`src/rtl/mem_arbiter.sv`:
```
// Two-master round-robin memory arbiter.
// Each accepted request is latched, checked against the address map, and
// either issued as a one-cycle write, waited on as a read, or rejected.
module mem_arbiter #(
    parameter int N      = 32,
    parameter int RD_LAT = 1
) (
    input  logic         clk,
    input  logic         reset,
    input  logic         m0_req,
    input  logic         m1_req,
    input  logic         m0_we,
    input  logic         m1_we,
    input  logic [N-1:0] m0_addr,
    input  logic [N-1:0] m1_addr,
    input  logic [N-1:0] m0_wdata,
    input  logic [N-1:0] m1_wdata,
    output logic         m0_gnt,
    output logic         m1_gnt,
    output logic         m0_rvalid,
    output logic         m1_rvalid,
    output logic         m0_err,
    output logic         m1_err,
    output logic [N-1:0] rdata,
    output logic         bus_we,
    output logic [N-1:0] bus_addr,
    output logic [N-1:0] bus_wdata,
    input  logic [N-1:0] bus_rdata,
    output logic         busy
);

    typedef enum logic [1:0] {IDLE, ISSUE, WAIT} state_t;

    // Address map boundaries (inclusive).
    localparam logic [N-1:0] RW_ID_HI = N'(32'h0000_0403); // regs + read-only id word
    localparam logic [N-1:0] RW_HI    = N'(32'h0000_03FF);
    localparam logic [N-1:0] WO_LO    = N'(32'h0000_0404);
    localparam logic [N-1:0] WO_HI    = N'(32'h0002_5C03);
    localparam logic [N-1:0] RO_LO    = N'(32'h0003_0000);
    localparam logic [N-1:0] RO_HI    = N'(32'h0007_AFFF);

    state_t         state, state_nxt;
    logic [1:0]     req;
    logic           sel_nxt;
    logic           sel;       // master currently being served
    logic           last;      // master granted most recently
    logic           lat_we;
    logic [N-1:0]   lat_addr;
    logic [N-1:0]   lat_wdata;
    logic [2:0]     cnt;
    logic [1:0]     rvalid_q;
    logic [N-1:0]   rdata_q;
    logic [1:0]     gnt_v;
    logic [1:0]     err_v;
    logic           bus_we_c;
    logic           rd_legal, wr_legal, legal;

    assign req = {m1_req, m0_req};

    // Round-robin pick: on a tie the master not granted last wins.
    assign sel_nxt = (req == 2'b11) ? ~last : req[1];

    // Legality of the latched access.
    assign rd_legal = (lat_addr <= RW_ID_HI) || ((lat_addr >= RO_LO) && (lat_addr <= RO_HI));
    assign wr_legal = (lat_addr <= RW_HI) || ((lat_addr >= WO_LO) && (lat_addr <= WO_HI));
    assign legal    = lat_we ? wr_legal : rd_legal;

    // State register.
    always_ff @(posedge clk or posedge reset) begin
        if (reset) state <= IDLE;
        else       state <= state_nxt;
    end

    // Next-state and per-cycle strobes.
    always_comb begin
        state_nxt = state;
        gnt_v     = '0;
        err_v     = '0;
        bus_we_c  = 1'b0;
        case (state)
            IDLE:  if (|req) state_nxt = ISSUE;
            ISSUE: begin
                gnt_v[sel] = 1'b1;
                err_v[sel] = ~legal;
                bus_we_c   = lat_we & legal;
                state_nxt  = (legal && !lat_we) ? WAIT : IDLE;
            end
            WAIT:  if (cnt <= 3'd1) state_nxt = IDLE;
            default: state_nxt = IDLE;
        endcase
    end

    // Request latch, read-latency counter and read-return registers.
    always_ff @(posedge clk or posedge reset) begin
        if (reset) begin
            sel       <= 1'b0;
            last      <= 1'b1;
            lat_we    <= 1'b0;
            lat_addr  <= '0;
            lat_wdata <= '0;
            cnt       <= '0;
            rvalid_q  <= '0;
            rdata_q   <= '0;
        end else begin
            rvalid_q <= '0;
            case (state)
                IDLE: if (|req) begin
                    sel       <= sel_nxt;
                    last      <= sel_nxt;
                    lat_we    <= sel_nxt ? m1_we    : m0_we;
                    lat_addr  <= sel_nxt ? m1_addr  : m0_addr;
                    lat_wdata <= sel_nxt ? m1_wdata : m0_wdata;
                end
                ISSUE: if (legal && !lat_we) cnt <= 3'(RD_LAT);
                WAIT: begin
                    cnt <= (cnt == 3'd0) ? 3'd0 : cnt - 3'd1;
                    // Counter hits zero this cycle: capture data, rvalid next cycle.
                    if (cnt <= 3'd1) begin
                        rdata_q       <= bus_rdata;
                        rvalid_q[sel] <= 1'b1;
                    end
                end
                default: ;
            endcase
        end
    end

    assign m0_gnt    = gnt_v[0];
    assign m1_gnt    = gnt_v[1];
    assign m0_err    = err_v[0];
    assign m1_err    = err_v[1];
    assign m0_rvalid = rvalid_q[0];
    assign m1_rvalid = rvalid_q[1];
    assign rdata     = rdata_q;
    assign bus_we    = bus_we_c;
    assign bus_addr  = lat_addr;
    assign bus_wdata = lat_wdata;
    assign busy      = (state != IDLE);

endmodule

```
`config.mk`:
```
export PLATFORM = ihp-sg13g2
export DESIGN_NAME = mem_arbiter
export DESIGN_NICKNAME = d
export VERILOG_FILES = /design/src/rtl/mem_arbiter.sv
export SDC_FILE = /design/constraint.sdc
export NUM_CORES = 1
export LEC_CHECK = 0
export ABC_AREA = 1
export BUFFER_PORTS_ARGS = -buffer_cell sg13g2_buf_2
export CAP_MARGIN = 20
export CORE_ASPECT_RATIO = 0.6
export CORE_UTILIZATION = 30
export DETAILED_ROUTE_END_ITERATION = 10
export GPL_TIMING_DRIVEN = 0
export PLACE_DENSITY = 0.6
export RECOVER_POWER = 50
export SYNTH_ARGS = -nofsm -noshare
export SYNTH_HDL_FRONTEND = slang
export SYNTH_SLANG_ARGS = --single-unit
```
`constraint.sdc`:
```
create_clock -name clk -period 2.6 [get_ports clk]
set_clock_uncertainty 0.2 [all_clocks]
set_input_delay 0.39 -clock clk [delete_from_list [all_inputs] [get_ports clk]]
set_output_delay 0.39 -clock clk [all_outputs]
set_load 0.02 [all_outputs]
```
Word-level counts from Yosys, hierarchy flattened

Index checks and enable logic that the tools add are counted.

Flip-flop bits (word level): 106
Input port bits: 166
Output and inout port bits: 104
Word-level logic and storage cells: 64

Add/sub/neg operators: 1
Order comparisons: 9
Equal/unequal tests: 6
Mux-type cells: 19
Bitwise operators: 4
Reductions and logical operators: 16

Operators by type and width:

| kind                                                                | count |
|---|---|
| 2-to-1 mux 32 bit                                                   | 2 |
| greater-or-equal comparator 32 x 11 -> 1 bit, second input constant | 1 |
| greater-or-equal comparator 32 x 18 -> 1 bit, second input constant | 1 |
| <= comparator 32 x 10 -> 1 bit, second input constant               | 1 |
| <= comparator 32 x 11 -> 1 bit, second input constant               | 1 |
| <= comparator 32 x 18 -> 1 bit, second input constant               | 1 |
| <= comparator 32 x 19 -> 1 bit, second input constant               | 1 |
| 2-to-1 mux 2 bit                                                    | 7 |
| AND reduction 2 bit                                                 | 4 |
| 2-to-1 mux 3 bit                                                    | 2 |
| != test 2 bit, second input constant                                | 3 |
| one-hot mux 2 bit (3 select lines)                                  | 1 |
| one-hot mux 3 bit (2 select lines)                                  | 1 |
| 2-to-1 mux 1 bit                                                    | 5 |
| equality test 2 bit, second input constant                          | 2 |
| logical AND 1 bit                                                   | 4 |
| nonzero test 2 bit                                                  | 2 |
| <= comparator 3 x 1 -> 1 bit, second input constant                 | 1 |
| logical NOT 3 bit                                                   | 1 |
| subtractor 3 x 1 -> 3 bit, second input constant                    | 1 |
| bitwise AND 2 bit                                                   | 1 |
| equality test 2 x 1 -> 1 bit, second input constant                 | 1 |
| logical NOT 2 bit                                                   | 1 |
| logical OR 1 bit                                                    | 2 |
| other kinds (7)                                                     | 8 |

Longest topological paths before layout

Gate-level depths: netlist (run 1).

Depth in word-level cells: 7
Mapped depth: 11

Worst setup path before layout (run 1)

OpenSTA, ideal clock, no wires.

Path kind: register -> output
From: register lat_addr[15] (netlist: bus_addr[15])
To: output m0_err
Arrival: 939 ps
Required time: 2010 ps
Setup slack: 1071 ps
Stages on the path, launching flop included: 12
Buffers on the path: 0
Cell sequence: dfrbpq_1 -> nor2_2 -> nand2_2 -> nor2b_2 -> nand2_2 -> nor2_2 -> nand2_1 -> nand3_1 -> nand2_1 -> nand2_1 -> nand2_1 -> nor2b_1

Longest elaborated chain between the ends: 7
Elaborated cells on any way between the ends: 14

Ends and longest elaborated chain:

| item                                                                       | line   | RTL |
|---|---|---|
| from (decl)                                                                | 48     | `logic [N-1:0] lat_addr;` |
| from (signal assigned)                                                     | 111    | `lat_addr <= sel_nxt ? m1_addr : m0_addr;` |
| greater-or-equal comparator 32 x 18 -> 1 bit, or another cell as far along | 64     | `assign rd_legal = (lat_addr <= RW_ID_HI) \|\| ((lat_addr >= RO_LO) && (lat_addr <= RO_HI));` |
| logical AND 1 bit (on tied branches)                                       | 64, 65 |  |
| logical OR 1 bit (on tied branches)                                        | 64, 65 |  |
| 2-to-1 mux 1 bit (*)                                                       | 66     | `assign legal = lat_we ? wr_legal : rd_legal;` |
| inverter 1 bit (*)                                                         | 84     | `err_v[sel] = ~legal;` |
| bitwise AND 2 bit (no line) (*)                                            | -      |  |
| 2-to-1 mux 2 bit (*)                                                       | 80     | `case (state)` |
| to (decl)                                                                  | 22     | `output logic m0_err,` |

Every way passes the cells marked *; elsewhere a longest branch is shown, timed or not.

Worst setup path after layout (run 1)

From: register lat_addr[10] (netlist: bus_addr[10])
To: output m0_err

Same word-level chain as after synthesis.

==> results of run 1 <==
## through the flow
stage | setup WS (ns) | hold WS [ns] | util (%)
floorplan | 0.874 | 0.0456 | -
global placement | 0.316 | 0.0664 | 39.5
detailed placement | 0.602 | 0.0699 | 40.6
CTS | 0.574 | 0.0373 | 43.3
global route | 0.411 | 0.0389 | 42.9
finish | 0.609 | 0.0702 | 42.9
## final cells by class
cell class                      count  area, µm²
Fill cell                        1811      16100
Clock buffer                       17        749
Timing Repair Buffer              311       2610
Inverter                           63        345
Buffer                             25        236
Multi-Input combinational cell    292       2890
Clock inverter                      6       32.7
Sequential cell                   106       5190
## registers in the layout (all words and copies together), names as in the netlist
| register | flops |
|---|---|
| rvalid_q | 2 |
| bus_addr | 32 |
| sel | 1 |
| last | 1 |
| state | 2 |
| cnt | 3 |
| bus_wdata | 32 |
| lat_we | 1 |
| rdata | 32 |
## power by group through the flow
stage                     clock (µW)  combinational [µW]  sequential [µW]
after floorplan                    0                 282             2760
after global placement             0                 805             2650
after detailed placement           0                 839             2650
after CTS                       1460                 839             2630
after global routing            1520                 872             2660
final                           1430                 796             2630
## final timing paths
kind | startpoint | slack [ns] | end
worst max-delay path | bus_addr[10]$_DFFE_PP0P_ | 0.61 | m0_err
max in group asynchronous | reset | 1.30 | bus_wdata[26]$_DFFE_PP0P_
worst min-delay path | m0_wdata[15] | 0.07 | bus_wdata[15]$_DFFE_PP0P_
min in group asynchronous | reset | 0.31 | bus_wdata[5]$_DFFE_PP0P_
worst min register to register | sel$_DFFE_PP0P_ | 0.07 | rvalid_q[0]$_DFF_PP0_
worst max register to register | state[1]$_DFFE_PP0P_ | 0.84 | bus_wdata[5]$_DFFE_PP0P_
## cells in the final DEF, fill, tap and decap left out
cell and count:
buf_2 211, buf_1 121, dfrbpq_1 106, nand2_1 84
inv_1 68, o21ai_1 52, a22oi_1 45, mux2_1 32
nand3_1 25, nor2_1 17, buf_16 16, nor2_2 12
nand2_2 8, buf_4 4, nor3_1 4, nor2b_1 4
a21oi_1 3, nand2b_1 3, inv_2 1, nor2b_2 1
nor3_2 1, and3_1 1, buf_8 1
## routing by layer
| layer | GRT usage (%) | vias to the layer above | routed length (µm) |
|---|---|---|---|
| Metal1 | - | 2360 | - |
| Metal5 | 0 | - | 0 |
| Metal2 | 18.3 | 2038 | 13500 |
| Metal4 | 0 | 0 | 107 |
| Metal3 | 14.3 | 16 | 12600 |
## cells by family (layout without fill, tap and decap cells)
family | Yosys count | in the layout | share of synthesized area (%)
AO/OA/AOI/OAI | 100 | 100 | 11.4
buffers and inverters | 88 | 422 | 6.72
flip-flops | 106 | 106 | 59.9
multiplexers | 32 | 32 | 6.70
AND/OR/NAND/NOR | 160 | 160 | 15.2
## critical path, cell delays in order (launching register included)
cell      delay [ns]
dfrbpq_1        0.25
nand2_1         0.08
nor2_1          0.07
nand2_1         0.09
nor3_1          0.12
nor2_1          0.06
nand3_1         0.04
nand2_1         0.07
nand2_1         0.06
nand2_1         0.10
nor2b_1         0.07
buf_2           0.11
==> flow_summary.yaml, run 1 <==
sta:
  finalCriticalPeriod_ns: 1.99
  setup_violations: 0
  slew_headroom_pct: 89.3
  tightest_slew_ns: 0.268
  fin_crit_sh_pct: 76.6
  finalHoldViolCount: 0
  drv_slew: 0
  drv_fanout: 1
  max_freq_ghz: 0.502
  grt_setup_unrepaired: "false"
  tns_ns: 0
logic_synthesis:
  ys_ff_latch: 106
  ys_seq_area_share_pct: 59.9
  netlist_area_mm2: 0.00866
  syn_nets: 652
  synth_common_cells: "dfrbpq_1, nand2_1, inv_1, o21ai_1, a22oi_1"
  ys_types: 21
  synth_area_per_cell_um2: 17.8
  synth_top_cell_by_area: "dfrbpq_1"
  synthFlopType: "dfrbpq_1"
  yosys_warnings: 1
  synth_top_area_share_pct: 59.9
  synth.top_cells.by_area: "dfrbpq_1, nand2_1, mux2_1"
  syn_inst: 486
  synth.most_common_cell: "dfrbpq_1"
floorplanning:
  io_pins: 270
  die_w_um: 254
  rows: 34
  num_tap_cells: 0
  core_mm2: 0.0281
  start_util_pct: 30.8
  die-area_mm2: 0.0424
  fp.dieH_um: 167
routing:
  vias_per_cell: 5.38
  drc: 0
  drt_wl_total_um: 26300
  firstDrtPassIters: 4
  wire_per_inst_um: 32.0
  antenna_left: 0
  vias: 4414
  drt-initial-drc-count: 143
global_route:
  grt_pass1_wl_um: 38100
  overflow: 0
  grt_pass1_vias: 4996
  grt_usage_pct: 8.07
  grt_max_degree: 17
  antenna_found_initial: 0
finish:
  nets: 982
  n_antenna_cell: 0
  post_layout_nonfiller_instances: 820
  syn2layout_area_growth_pct: 39.2
  design_area_mm2: 0.0121
  drive_above_1_share_pct: 31.1
worst_setup_path:
  start_kind: "flop"
  worst_ep_arrival_time_ns: 1.40
  worst_setup_path_end_kind: "primary output"
  critPathKind: "flop to primary output"
  reg2reg_depth: 9
  crit_required_ns: 2.01
  path_max_fanout: 4
power:
  seqPwrFrac_pct: 54.2
  ir_drop_mv: 6.83
  finalPower_uw: 4860
  p_switching_uw: 1110
  combPwrFrac_pct: 16.4
  power.internal_uw: 3750
  clkPwrFrac_pct: 29.4
  swShare_pct: 22.8
  power_density_mw_per_mm2: 403
  p_leak_uw: 1.07
place:
  portBuffers: 269
  placed_cells: 797
  gp_congestion: 0.591
  placed_area_mm2: 0.0114
  hpwl_um: 21700
clock_network:
  clock_sinks: 106
  cts_buffers: 17
  clk_latency_ns: 0.29
  cts_tree: "built"
  clock_path_buffers: 2
  clk_pin_slew_worst_paths_ns: 0.03
  root_buffer: "buf_8"
  hold_buffers: 0
  postCtsSetupBuffers: 0
  post_cts_resized: 0
  htree_levels: 4
worst_hold_path:
  worstHoldPathCells: 3
  hold_class: "input port to flop"
run:
  timing.max_cap.violations: 0
run_status:
  status: "complete, but fails checks"
  violations: "max-fanout violations"
Note: power is estimated with default switching activity, not from simulation.
==> run 2, diff against run 1 <==
--- a/config.mk
+++ b/config.mk
@@ -12,7 +12,7 @@
 export CORE_UTILIZATION = 30
 export DETAILED_ROUTE_END_ITERATION = 10
 export GPL_TIMING_DRIVEN = 0
-export PLACE_DENSITY = 0.6
+export PLACE_DENSITY = 0.58
 export RECOVER_POWER = 50
 export SYNTH_ARGS = -nofsm -noshare
 export SYNTH_HDL_FRONTEND = slang
==> constraint.sdc (replaced) <==
create_clock -name clk -period 1.9 [get_ports clk]
set_clock_uncertainty 0.2 [all_clocks]
set_input_delay 0.285 -clock clk [delete_from_list [all_inputs] [get_ports clk]]
set_output_delay 0.285 -clock clk [all_outputs]
set_load 0.02 [all_outputs]
==> run 2 against run 1 <==
  * The flow still finishes with violations (max-fanout violations)
  * Sequential power is 37% higher
  * Core utilization up 9.4 points
  * Largest power group unchanged
  * Die area is the same
  * Non-clock buffer count is 161 higher
==> flow_summary.yaml, run 2 (same netlist as run 1, synthesis figures left out) <==
worst_setup_path:
  worst_ep_arrival_time_ns: 1.28
  crit_top_cell: "nand2_2"
  path_max_fanout: 5
  slowest_delay_ns: 0.21
  crit_buf_inv: 1
  crit_required_ns: 1.41
  worst_setup_path_end_kind: "primary output"
  crit_start: "bus_addr[15]$_DFFE_PP0P_"
  critPathKind: "flop to primary output"
  cp_top_family: "simple AND/OR/NAND/NOR gates"
  r2r_start: "state[1]$_DFFE_PP0P_"
  critPathSlowestCell: "dfrbpq_2"
  start_kind: "flop"
  cp_cell_sequence: "nor2_2, nand2_2, nor2b_2, nand2_2, nor2_2, nand2_1, nand3_1, nand2_2, nand2_2, nand2_2, nor2b_1, buf_2"
global_route:
  antenna_found_initial: 0
  overflow: 0
  grt_usage_pct: 9.21
  grt_pass1_wl_um: 44000
  grt_pass1_vias: 5665
  grt_max_degree: 17
floorplanning:
  die_w_um: 254
  io_pins: 270
  rows: 34
  die-area_mm2: 0.0424
  start_util_pct: 30.8
  core_mm2: 0.0281
  fp.dieH_um: 167
  num_tap_cells: 0
finish:
  nets: 1143
  n_antenna_cell: 0
  post_layout_nonfiller_instances: 981
  syn2layout_area_growth_pct: 69.8
  mostFrequentLayoutCells: "buf_2, dlygate4sd3_1, buf_1"
  drive_above_1_share_pct: 25.9
  design_area_mm2: 0.0147
  fillCellCount: 1592
  final_common_cell: "buf_2"
sta:
  hold_slack_ns: 0.0146
  tightest_slew_ns: 0.266
  fin_crit_sh_pct: 92.7
  finalCriticalPeriod_ns: 1.76
  setup_violations: 0
  finalHoldViolCount: 0
  drv_slew: 0
  max_freq_ghz: 0.567
  grt_setup_unrepaired: "false"
  slew_headroom_pct: 89.4
  tns_ns: 0
  drv_fanout: 1
worst_hold_path:
  hold_class: "input port to flop"
  hold_start: "m1_wdata[5]"
power:
  ir_drop_mv: 5.01
  power_density_mw_per_mm2: 470
  p_leak_uw: 0.968
routing:
  firstDrtPassIters: 4
  drc: 0
  vias: 5292
  antenna_left: 0
  drt-initial-drc-count: 280
  wire_per_inst_um: 30.8
  vias_per_cell: 5.39
  drt_wl_total_um: 30200
place:
  hpwl_um: 21500
  placed_cells: 797
  portBuffers: 269
  gp_congestion: 0.584
  placed_area_mm2: 0.0114
run:
  timing.max_cap.violations: 0
clock_network:
  postCtsSetupBuffers: 0
  clk_latency_ns: 0.30
  root_buffer: "buf_8"
  cts_tree: "built"
  clk_pin_slew_worst_paths_ns: 0.03
  htree_levels: 4
  clock_sinks: 106
  cts_buffers: 17
  clock_path_buffers: 2
run_status:
  status: "complete, but fails checks"
  violations: "max-fanout violations"
run 2: changes by cell type in the layout (fill, tap and decap cells not counted):
cell,change
nand2_1,-6
nor2_2,+2
dfrbpq_2,+10
buf_2,-21
dlygate4sd3_1,+161
nand2_2,+6
buf_1,+21
nor3_1,-2
dfrbpq_1,-10
nor3_2,+2
nor2_1,-2
run 2: report_power, final:
| part | internal (µW) | switching (µW) |
|---|---|---|
| registers | 3440 | 172 |
| logic | 624 | 707 |
| clock network | 1270 | 703 |
| total | 5340 | 1580 |
run 2: timing repair:
action                                  4_1_cts  5_1_grt
endpoints found under the setup margin        2       32
resized for setup                             5       18
pin swaps                                     0        1
hold buffers                                160        1
hold endpoints to repair                     96        1
run 2: tightest hold or removal path, stage by stage:
cell	delay, ns
buf_2	0.05
a22oi_1	0.06
o21ai_1	0.05
run 2: cell type report:
cell class              count  area [µm²]  share of cell area (%)
repair buffers            472        5210                    35.4
plain buffers              25         236                    1.60
inverters                  63         345                    2.34
clock inverters             6        32.7                   0.222
multi-input cells         292        2930                    19.9
clock buffers              17         749                    5.09
flip-flops and latches    106        5210                    35.4
run 2: metal layers:
layer | vias up | wire, µm | global-route usage (%)
Metal1 | 2684 | - | -
Metal2 | 2469 | 16700 | 23.5
Metal3 | 139 | 12600 | 14.2
Metal4 | 0 | 925 | 0.205
Metal5 | - | 0 | 0
run 2: final timing paths:
check	depth (start not counted)	endpoint	slack [ns]
setup / recovery	12	m0_err	0.14
hold / removal	3	bus_wdata[5]$_DFFE_PP0P_	0.01
setup reg to reg	8	bus_addr[23]$_DFFE_PP0P_	0.18
hold reg to reg	1	rvalid_q[0]$_DFF_PP0_	0.08
max in group asynchronous	6	bus_addr[25]$_DFFE_PP0P_	0.54
min in group asynchronous	4	bus_addr[21]$_DFFE_PP0P_	0.35
run 2: stage by stage:
step           power (µW)  utilization (%)  setup slack (ns)
3_5_place_dp         4760             40.6            0.0412
4_1_cts              7010             52.7           0.00183
3_3_place_gp         4730             39.5            -0.271
6_report             6920             52.3             0.138
2_1_floorplan        4170                -             0.279
5_1_grt              7180             52.3            0.0103
==> run 3, diff against run 2 <==
==> constraint.sdc (replaced) <==
create_clock -name clk -period 1.9 [get_ports clk]
set_clock_uncertainty 0.2 [all_clocks]
set_input_delay 0.285 -clock clk [delete_from_list [all_inputs] [get_ports clk]]
set_output_delay 0.285 -clock clk [all_outputs]
set_load 0.1 [all_outputs]
==> run 3 against run 2 <==
  * The flow still finishes with violations (max-fanout violations)
  * Register-to-register slack got worse by 0.09 ns
  * Fmax decreased by 2.7%
  * Die area unchanged
  * Critical path depth unchanged
  * Clock power increased by 3%
  * Combinational power increased by 81%
  * Sequential share of layout area decreased by 0.55 points
==> flow_summary.yaml, run 3 (same netlist as run 1, synthesis figures left out) <==
routing:
  drt-initial-drc-count: 267
  drc: 0
  dr_wl_metal4_um: 894
  vias_per_cell: 5.32
  firstDrtPassIters: 4
  wire_per_inst_um: 30.2
  vias: 5311
  wl_metal2_um: 16200
  drt_wl_total_um: 30200
  antenna_left: 0
  wl_metal3_um: 13000
  highest_layer: "Metal5"
worst_hold_path:
  hold_class: "input port to flop"
  hold_start: "m1_req"
floorplanning:
  rows: 34
  num_tap_cells: 0
  core_mm2: 0.0281
  die-area_mm2: 0.0424
  fp.dieH_um: 167
  start_util_pct: 30.8
  die_w_um: 254
  io_pins: 270
global_route:
  grt_pass1_wl_um: 43900
  grt_pass1_vias: 5801
  grt_usage_pct: 9.22
  overflow: 0
  antenna_found_initial: 0
  grt_max_degree: 17
power:
  swShare_pct: 32.5
  power_density_mw_per_mm2: 539
  clkPwrFrac_pct: 25.2
  p_leak_uw: 0.953
  p_switching_uw: 2620
  ir_drop_mv: 17.7
  power.internal_uw: 5450
  finalPower_uw: 8080
  seqPwrFrac_pct: 45.0
  combPwrFrac_pct: 29.9
clock_network:
  clk_pin_slew_worst_paths_ns: 0.03
  htree_levels: 4
  cts_tree: "built"
  cts_buffers: 17
  root_buffer: "buf_8"
  clock_sinks: 106
  clk_latency_ns: 0.30
  clock_path_buffers: 2
worst_setup_path:
  start_kind: "flop"
  worst_ep_arrival_time_ns: 1.33
  critPathSlowestCell: "dfrbpq_2"
  r2r_start: "state[1]$_DFFE_PP0P_"
  cp_cell_sequence: "nor2_2, nand2_2, nor2_2, nand2_2, nor2_2, nand2_2, nand3_1, nand2_2, nand2_2, nand2_2, nor2b_2, buf_8"
  crit_required_ns: 1.41
  crit_top_cell: "nand2_2"
  slowest_delay_ns: 0.19
  crit_buf_inv: 1
  worst_setup_path_end_kind: "primary output"
  cp_top_family: "simple AND/OR/NAND/NOR gates"
  crit_start: "bus_addr[26]$_DFFE_PP0P_"
  path_max_fanout: 3
  critPathKind: "flop to primary output"
place:
  gp_congestion: 0.576
  hpwl_um: 21100
  placed_cells: 797
  placed_area_mm2: 0.0114
  pre_cts_ws_ns: -0.0741
  portBuffers: 269
finish:
  syn2layout_area_growth_pct: 73.0
  seq_area_mm2: 0.00523
  drive_above_1_share_pct: 30.1
  nets: 1152
  fillCellCount: 1586
  multiInputGateArea_mm2: 0.00295
  n_antenna_cell: 0
  mostFrequentLayoutCells: "buf_2, dlygate4sd3_1, buf_1"
  post_layout_nonfiller_instances: 999
  design_area_mm2: 0.0150
  final_common_cell: "buf_2"
sta:
  fin_crit_sh_pct: 95.3
  drv_slew: 0
  setup_violations: 0
  grt_setup_unrepaired: "true"
  finalWorstSetupSlack_ns: 0.0885
  finalCriticalPeriod_ns: 1.81
  max_freq_ghz: 0.552
  tightest_slew_ns: 0.455
  tns_ns: 0
  drv_fanout: 1
  finalHoldViolCount: 0
  slew_headroom_pct: 81.9
run_status:
  status: "complete, but fails checks"
  violations: "max-fanout violations"
run:
  timing.max_cap.violations: 0
-- run 3: path summary, 6_finish.rpt --
path	endpoint	slack [ns]	cells after the start
min in group asynchronous	rdata[25]$_DFFE_PP0P_	0.23	3
hold reg to reg	cnt[2]$_DFFE_PP0P_	0.09	1
setup / recovery	m1_err	0.09	12
max in group asynchronous	bus_wdata[14]$_DFFE_PP0P_	0.55	6
setup reg to reg	bus_wdata[23]$_DFFE_PP0P_	0.09	9
hold / removal	sel$_DFFE_PP0P_	0.08	5
-- run 3: power groups by stage --
stage,combinational [µW],sequential (µW),clock [µW]
after floorplan,439,4750,0
after global placement,2120,3640,0
after detailed placement,2160,3630,0
after CTS,2420,3610,2080
after global routing,2520,3660,2170
final,2410,3630,2030
-- run 3: metrics by stage --
step | util, % | hold WS (ns)
2_1_floorplan | - | 0.0578
3_3_place_gp | 39.6 | 0.0776
3_5_place_dp | 40.7 | 0.0766
4_1_cts | 53.3 | 0.0721
5_1_grt | 53.3 | 0.0889
6_report | 53.3 | 0.0845
-- run 3: cell type report --
cell class | instances | share of cell area, %
inverter | 63 | 2.30
clock buffer | 26 | 5.44
clock inverter | 6 | 0.218
timing repair buffer | 481 | 35.9
buffer | 25 | 1.57
sequential | 106 | 34.9
multi-input combinational | 292 | 19.7
-- run 3: timing repair --
item                                    4_1_cts  5_1_grt
setup buffers                                 0        8
gates resized for setup                      12       27
endpoints found under the setup margin        3       31
hold endpoints to repair                     97        0
hold buffers                                162        0
pin swaps                                     0        6
-- run 3: routing by layer --
metal | GRT usage, % | vias up
Metal5 | 0 | -
Metal4 | 0.185 | 2
Metal3 | 14.4 | 120
Metal2 | 23.3 | 2483
Metal1 | - | 2706
-- run 3: tightest hold or removal path, stage by stage --
cell	delay [ns]
buf_2	0.06
inv_1	0.03
a21oi_1	0.07
nand2_1	0.06
o21ai_1	0.05
